<file path="src/rtl/serial_pkg.sv">
// Shared definitions for the bit-serial adder/subtractor: mode encodings,
// FSM state type and the bit-counter width helper.
package serial_pkg;

  localparam logic MODE_ADD = 1'b0;
  localparam logic MODE_SUB = 1'b1;

  typedef enum logic {
    ST_IDLE,
    ST_RUN
  } state_t;

  // A word of w bits needs a counter that can index bits 0..w-1.
  function automatic int cnt_width(input int w);
    return (w < 2) ? 1 : $clog2(w);
  endfunction

endpackage

</file>
<file path="src/rtl/fa_cell.sv">
// Combinational one-bit full adder used as the serial datapath cell.
module fa_cell (
  input  logic a,
  input  logic b,
  input  logic cin,
  output logic s,
  output logic cout
);

  assign s    = a ^ b ^ cin;
  assign cout = (a & b) | (a & cin) | (b & cin);

endmodule

</file>
<file path="src/rtl/serial_addsub.sv">
// Bit-serial adder/subtractor, LSB first, with word framing and stall support.
// Optional macro SERIAL_ADDSUB_SAT_EN saturates the parallel result on signed overflow.
module serial_addsub
  import serial_pkg::*;
#(
  parameter int WIDTH = 8
) (
  input  logic             clk,
  input  logic             rst_n,
  input  logic             start,
  input  logic             sub,
  input  logic             in_valid,
  input  logic             in1,
  input  logic             in2,
  output logic             sum_bit,
  output logic             sum_valid,
  output logic             busy,
  output logic             done,
  output logic [WIDTH-1:0] result,
  output logic             cout,
  output logic             ovf
);

  localparam int CNT_W = cnt_width(WIDTH);

  state_t             state_q, state_d;
  logic               mode_q, mode_d;
  logic               carry_q, carry_d;
  logic [CNT_W-1:0]   cnt_q, cnt_d;
  logic [WIDTH-1:0]   sr_q, sr_d;
  logic               sum_bit_q, sum_bit_d;
  logic               sum_valid_q, sum_valid_d;
  logic               done_q, done_d;
  logic [WIDTH-1:0]   result_q, result_d;
  logic               cout_q, cout_d;
  logic               ovf_q, ovf_d;

  logic               accept_start;
  logic               accept_run;
  logic               accept;
  logic               last_bit;
  logic               cur_mode;
  logic               c_in;
  logic               b_eff;
  logic               s_bit;
  logic               c_next;
  logic               ovf_now;
  logic [WIDTH-1:0]   sr_next;

  assign accept_start = (state_q == ST_IDLE) && start && in_valid;
  assign accept_run   = (state_q == ST_RUN) && in_valid;
  assign accept       = accept_start || accept_run;
  assign last_bit     = accept_run && (cnt_q == CNT_W'(WIDTH - 1));

  // The start cycle sees the freshly sampled mode, which also seeds carry-in
  // (subtraction adds the inverted operand plus one).
  assign cur_mode = accept_start ? sub : mode_q;
  assign c_in     = accept_start ? sub : carry_q;
  assign b_eff    = in2 ^ (cur_mode == MODE_SUB);

  fa_cell u_fa (
    .a    (in1),
    .b    (b_eff),
    .cin  (c_in),
    .s    (s_bit),
    .cout (c_next)
  );

  assign sr_next = {s_bit, sr_q[WIDTH-1:1]};
  assign ovf_now = c_in ^ c_next;

  always_comb begin
    state_d     = state_q;
    mode_d      = mode_q;
    carry_d     = carry_q;
    cnt_d       = cnt_q;
    sr_d        = sr_q;
    sum_bit_d   = sum_bit_q;
    sum_valid_d = 1'b0;
    done_d      = 1'b0;
    result_d    = result_q;
    cout_d      = cout_q;
    ovf_d       = ovf_q;

    if (accept) begin
      carry_d     = c_next;
      cnt_d       = cnt_q + CNT_W'(1);
      sr_d        = sr_next;
      sum_bit_d   = s_bit;
      sum_valid_d = 1'b1;
    end

    if (accept_start) begin
      state_d = ST_RUN;
      mode_d  = sub;
    end

    if (last_bit) begin
      state_d  = ST_IDLE;
      cnt_d    = '0;
      done_d   = 1'b1;
      cout_d   = c_next;
      ovf_d    = ovf_now;
      result_d = sr_next;
`ifdef SERIAL_ADDSUB_SAT_EN
      // in1 here is operand A's sign bit, which decides the saturation direction.
      if (ovf_now) begin
        result_d = in1 ? {1'b1, {(WIDTH-1){1'b0}}} : {1'b0, {(WIDTH-1){1'b1}}};
      end
`endif
    end
  end

  always_ff @(posedge clk or negedge rst_n) begin
    if (!rst_n) begin
      state_q     <= ST_IDLE;
      mode_q      <= MODE_ADD;
      carry_q     <= 1'b0;
      cnt_q       <= '0;
      sr_q        <= '0;
      sum_bit_q   <= 1'b0;
      sum_valid_q <= 1'b0;
      done_q      <= 1'b0;
      result_q    <= '0;
      cout_q      <= 1'b0;
      ovf_q       <= 1'b0;
    end else begin
      state_q     <= state_d;
      mode_q      <= mode_d;
      carry_q     <= carry_d;
      cnt_q       <= cnt_d;
      sr_q        <= sr_d;
      sum_bit_q   <= sum_bit_d;
      sum_valid_q <= sum_valid_d;
      done_q      <= done_d;
      result_q    <= result_d;
      cout_q      <= cout_d;
      ovf_q       <= ovf_d;
    end
  end

  assign sum_bit   = sum_bit_q;
  assign sum_valid = sum_valid_q;
  assign busy      = (state_q == ST_RUN);
  assign done      = done_q;
  assign result    = result_q;
  assign cout      = cout_q;
  assign ovf       = ovf_q;

endmodule

</file>
<file path="config.mk">
export PLATFORM = ihp-sg13g2
export DESIGN_NAME = serial_addsub
export DESIGN_NICKNAME = d
export VERILOG_FILES = /design/src/rtl/serial_pkg.sv /design/src/rtl/fa_cell.sv /design/src/rtl/serial_addsub.sv
export SDC_FILE = /design/constraint.sdc
export NUM_CORES = 1
export LEC_CHECK = 0
export ABC_AREA = 1
export BUFFER_PORTS_ARGS = -buffer_cell sg13g2_buf_2
export CORE_MARGIN = 22
export CORE_UTILIZATION = 40
export CTS_CLUSTER_SIZE = 7
export DETAILED_ROUTE_END_ITERATION = 8
export SETUP_SLACK_MARGIN = 0.1
export SLEW_MARGIN = 10
export SYNTH_ARGS = -nofsm -noshare
export SYNTH_HDL_FRONTEND = slang
export SYNTH_SLANG_ARGS = --single-unit
</file>
<file path="constraint.sdc">
create_clock -name clk -period 0.98 [get_ports clk]
set_input_delay 0.147 -clock clk [delete_from_list [all_inputs] [get_ports clk]]
set_output_delay 0.147 -clock clk [all_outputs]
set_load 0.02 [all_outputs]
</file>
==> results.txt, run 1 <==
vias post-DR = 822
nets@finish = 160
Metal2 GRT Util = 8.818%
max_cap viols = 0
CTS tree = done
achievable frequency = 1108 MHz
Initial Util = 41.86%
Pre-Repair DR Iteration Count = 3
RSZ-0062 raised after global routing = yes
cell mode on critical path = nand2_2
DIE HEIGHT = 114.6 µm
Avg WL per Cell = 20.64 µm
pre-CTS setup slack = 45.38 ps
area of the core = 4768 µm²
I/O Pins = 21
final worst path period share = 92.09%
dpl hpwl = 2415 µm
Seq/Total Area, Yosys = 61.36%
count of pins over their slew limit = 0
# setup viols final = 0
Tot Pwr = 3470 µW
Hold Crit Class = in2async
cells along the critical path = inv_4 -> nand3_1 -> nand2_2 -> nand2_2 -> nand2_2 -> nand2_2 -> nand2_2 -> nand2_2 -> a21oi_1
Metal4 usage = 0%
post-route ant nets = 0
Metal4 WL = 15 µm
status = complete, no violations
vias in the first global route = 863
P&R area growth vs syn = 19.82%
antenna cells = 0
xor/xnor share of the synthesized area = 2.182%
fin cells = 154
complex-gate fraction of the synthesized area = 7.273%
Pwr Density = 1451 nW/µm²
Worst EP required = 1050 ps
Rows = 18
Pleak = 0.1590 µW
syn_nets = 119
worst-skew pair later-pin latency = 190 ps
Metal3 wire length = 1459 µm
CP startpoint kind = flop
number of buffers added on ports = 20
Mean Syn Cell Area = 17.82 µm²
initial antenna violation count = 0
commonest non-fill, non-tap cells in the layout = dfrbpq_1, buf_2, nand2_2
pins over their fanout limit = 0
largest net degree at the start of global routing = 9
busiest metal layer after global routing = Metal2
WL final = 3178 µm
first-pass GRT wire length = 5119 µm
TNS Setup = 0 ps
die extent in x = 114.6 µm
routing usage on Metal3 = 6.193%
Die Area = 13140 µm²
Slew HR = 93.32%
Root Driver = buf_4
Post-Syn Area = 1996 µm²
Post-Synthesis Cells = 112
largest family of logic cells by synthesized area = simple AND/OR/NAND/NOR gates
Fin Hold WS = 191.4 ps
simple-gate share of the synthesized area = 22.82%
critical path type = reg2reg
placed cell count = 139
DR iter-0 viols = 44
Synth cell types = 16
Max stage delay on crit path = 210 ps
Worst Skew = 2.936 ps
post-synthesis mux area share = 0.9091%
Final min period = 902.5 ps
post-synthesis register bit count = 25
crit path DAT = 970 ps
Tot GR Track Use = 3.671%
Metal2 Wirelength = 1702 µm
Remaining DRCs = 0
Setup crit end kind = flop
final hold violations = 0
Least-Margin Pin Slew = 167.4 ps
share of cells above drive strength 1 = 33.77%
worst-path fanout max = 3
worst-path cell with the longest stage delay = dfrbpq_2
# H-tree levels = 2
CTS sink count = 25
total CTS buffers = 5
Worst-path clk slew = 50 ps
cts hold-fix bufs = 0
routability cong. = 0.4980
most common cell after layout, fill and taps aside = dfrbpq_1
VDD IR-drop max = 11.38 mV
vias per std cell = 5.338
worst setup margin = 77.49 ps
n_taps = 0
grt total ovfl = 0
Clock Path Buffers = 2
Synth Warn # = 1
[critical path, delay by kind of cell (launching register included)]
kind	cells	cell delay [ps]
flops	1	210
simple gates	7	480
buf+inv	1	30
compound gates	1	60
[state kept, by name, summed over array words and instances (netlist names)]
register / flops
cout: 1
done: 1
sr_q: 7
result: 8
mode_q: 1
carry_q: 1
cnt_q: 3
ovf: 1
sum_valid: 1
busy: 1
[cell families after synthesis]
| logic type | Yosys count |
|---|---|
| compound gates | 16 |
| xor+xnor | 3 |
| simple gates | 53 |
| mux | 1 |
| flops | 25 |
| buf+inv | 14 |
[final timing paths]
path                            slack (ps)         to  depth (start not counted)      start
max in group asynchronous              540  result[5]                          2      rst_n
worst min register to register         290  result[1]                          2  result[1]
worst min-delay path                   190       busy                          1      rst_n
worst max-delay path                    80       cout                          9       busy
min in group clk                       190        ovf                          4        in1
worst max register to register          80       cout                          9       busy
[stage by stage]
| stage | utilization [%] | instance area, µm² |
|---|---|---|
| final | 50.15 | 2391 |
| after global routing | 50.15 | 2391 |
| after CTS | 49.09 | 2341 |
| after detailed placement | 46.61 | 2223 |
| after global placement | 46.61 | 2223 |
| after floorplan | - | 1998 |
[report_power, final]
group | switching, µW | internal (µW)
combinational | 551 | 395
sequential | 147 | 1970
clock | 209 | 198
total | 907 | 2560
[layout make-up]
| class | instances | area (µm²) |
|---|---|---|
| fillers | 294 | 2377 |
| flip-flops and latches | 25 | 1227 |
| multi-input cells | 73 | 687.7 |
| repair buffers | 37 | 317.5 |
| clock buffers | 5 | 72.58 |
| inverters | 11 | 70.76 |
| clock inverters | 3 | 16.33 |
[what timing repair did]
action,in CTS,in global routing
pin swaps,1,3
endpoints found under the hold margin,0,0
gates resized for setup,0,9
cloned,0,0
setup endpoints to repair,9,13
setup buffers,4,3
[cells in the mapped netlist]
| cell type | number | area share [%] |
|---|---|---|
| nor2_1 | 3 | 1.1 |
| buf_2 | 1 | 0.45 |
| dfrbpq_1 | 25 | 61 |
| nor2b_1 | 1 | 0.45 |
| inv_1 | 9 | 2.5 |
| nand2_2 | 12 | 6.5 |
| inv_4 | 2 | 1.1 |
| nand2_1 | 25 | 9.1 |
| nand3_1 | 10 | 4.5 |
| xnor2_1 | 3 | 2.2 |
| a21oi_1 | 4 | 1.8 |
| and2_1 | 1 | 0.45 |
| mux2_1 | 1 | 0.91 |
| nor2b_2 | 1 | 0.64 |
| buf_4 | 2 | 1.5 |
| o21ai_1 | 12 | 5.5 |
[per-layer routing]
metal   up-vias  part of all wire, %
Metal3        2                   46
Metal5        -                    0
Metal4        0                 0.47
Metal2      361                   54
Metal1      459                    -
(Power assumes the default switching activity.)
==> run 2, diff against run 1 <==
--- a/config.mk
+++ b/config.mk
@@ -9,8 +9,10 @@
 export BUFFER_PORTS_ARGS = -buffer_cell sg13g2_buf_2
 export CORE_MARGIN = 22
 export CORE_UTILIZATION = 40
+export CTS_CLUSTER_DIAMETER = 40
 export CTS_CLUSTER_SIZE = 7
 export DETAILED_ROUTE_END_ITERATION = 8
+export GPL_TIMING_DRIVEN = 0
 export SETUP_SLACK_MARGIN = 0.1
 export SLEW_MARGIN = 10
 export SYNTH_ARGS = -nofsm -noshare
==> run 2 against run 1 <==
Compared with the run above: clock power is 5.2% higher; first-iteration DRC count is 23% higher; combinational power is 16% higher; flip-flop and latch count stayed put; critical path depth stayed put; final area is 8.8% higher; routed wire length is 16% higher; critical path type unchanged; largest power group unchanged; highest routed layer unchanged.
==> results.txt, run 2 (same netlist as run 1, synthesis figures left out) <==
Pre-Repair DR Iteration Count = 4
crit path DAT = 1000 ps
Root Driver = buf_4
Final min period = 912.4 ps
# H-tree levels = 2
TNS Setup = 0 ps
Worst Skew = 4.077 ps
worst-path cell with the longest stage delay = dfrbpq_2
Remaining DRCs = 0
CP startpoint kind = flop
final worst path period share = 93.10%
share of cells above drive strength 1 = 36.88%
P_int = 2689 µW
cell mode on critical path = nand2_2
Setup crit end kind = flop
post-route ant nets = 0
Worst EP required = 1060 ps
DIE HEIGHT = 114.6 µm
CTS tree = done
vias in the first global route = 953
FF-to-FF setup slack = 70 ps
area of the core = 4768 µm²
WL final = 3699 µm
Rows = 18
n_taps = 0
Tot GR Track Use = 4.323%
Metal2 Wirelength = 2028 µm
final core occ = 54.57%
sequential power share = 58.2%
final hold violations = 0
Clock Path Buffers = 2
total CTS buffers = 5
critical path type = reg2reg
nets@finish = 166
antenna cells = 0
Gate power share = 30.1%
P&R area growth vs syn = 30.36%
commonest non-fill, non-tap cells in the layout = dfrbpq_1, buf_2, nand2_1
Die Area = 13140 µm²
switching part of the total = 26.37%
sw power = 963.5 µW
grt total ovfl = 0
Hold Crit Class = in2reg
status = complete, no violations
routability cong. = 0.4971
pins over their fanout limit = 0
number of flip-flops in the largest register = 8
Pleak = 0.1498 µW
cells along the critical path = inv_4 -> nand3_1 -> nand2_2 -> nand2_2 -> nand2_2 -> nand2_1 -> nand2_2 -> nand3_1 -> nand2_1
worst-path fanout max = 3
VDD IR-drop max = 10.04 mV
vias post-DR = 849
max_cap viols = 0
initial antenna violation count = 0
worst-skew pair later-pin latency = 200 ps
max layer used = Metal4
Avg WL per Cell = 23.12 µm
Initial Util = 41.86%
CTS sink count = 25
Worst-path clk slew = 50 ps
count of pins over their slew limit = 0
Metal3 wire length = 1652 µm
number of buffers added on ports = 20
RSZ-0062 raised after global routing = yes
largest net degree at the start of global routing = 9
# setup viols final = 0
dpl hpwl = 2637 µm
Slew HR = 90.98%
# fillers = 284
Metal4 WL = 18 µm
cts hold-fix bufs = 0
clock share of power = 11.7%
Least-Margin Pin Slew = 226.2 ps
vias per std cell = 5.306
Max stage delay on crit path = 210 ps
DR iter-0 viols = 54
achievable frequency = 1096 MHz
die extent in x = 114.6 µm
Pwr Density = 1404 nW/µm²
I/O Pins = 21
first-pass GRT wire length = 5868 µm
==> run 2: worst max-delay path, delay by kind of cell (launching register included) <==
family                 cells  cell delay, ps
buffers and inverters      1              30
and+or+nand+nor            8             560
DFF                        1             210
==> run 2: metal layers <==
layer / up-vias / global-route usage [%]
Metal3: 4 / 6.900
Metal4: 0 / 0
Metal1: 474 / -
Metal2: 371 / 10.91
Metal5: - / 0
==> run 2: timing repair <==
item	4_1_cts	5_1_grt
gates resized for setup	12	15
gates cloned	0	0
pin swaps	4	8
setup buffers	4	8
endpoints found under the setup margin	17	18
==> run 2: stage by stage <==
step                area (µm²)  setup WS (ps)  std cells  hold WS, ps  power, µW
finish                    2602          67.60        160        163.6       3653
global route              2602         -11.32        160        165.0       3865
CTS                       2415          69.75        152        161.0       3541
detailed placement        2237         -142.1        140        281.1       3042
global placement          2179          68.73        132        276.6       2991
floorplan                 1998          121.0        112        244.0       2700
==> run 2: final timing paths <==
kind | startpoint | endpoint | cells past startpoint
hold / removal | start | busy | 3
max in group asynchronous | rst_n | result[0] | 3
min in group asynchronous | rst_n | sr_q[4] | 3
setup / recovery | busy | result[7] | 9
setup reg to reg | busy | result[7] | 9
hold reg to reg | result[3] | result[3] | 2
==> run 2: power groups by stage <==
stage / Sequential, µW / Clock [µW] / Combinational (µW)
2_1_floorplan: 2230 / 0 / 472
3_3_place_gp: 2120 / 0 / 867
3_5_place_dp: 2140 / 0 / 902
4_1_cts: 2130 / 443 / 973
5_1_grt: 2160 / 482 / 1220
6_report: 2130 / 427 / 1100
==> run 2: final cells by class <==
| type | instances | area [µm²] | share of cell area [%] |
|---|---|---|---|
| multi-input cells | 73 | 689.5 | 26.50 |
| clock inverters | 3 | 16.33 | 0.6276 |
| plain buffers | 3 | 83.46 | 3.208 |
| clock buffers | 5 | 72.58 | 2.789 |
| inverters | 11 | 70.76 | 2.720 |
| flip-flops and latches | 25 | 1228 | 47.21 |
| repair buffers | 40 | 440.9 | 16.95 |
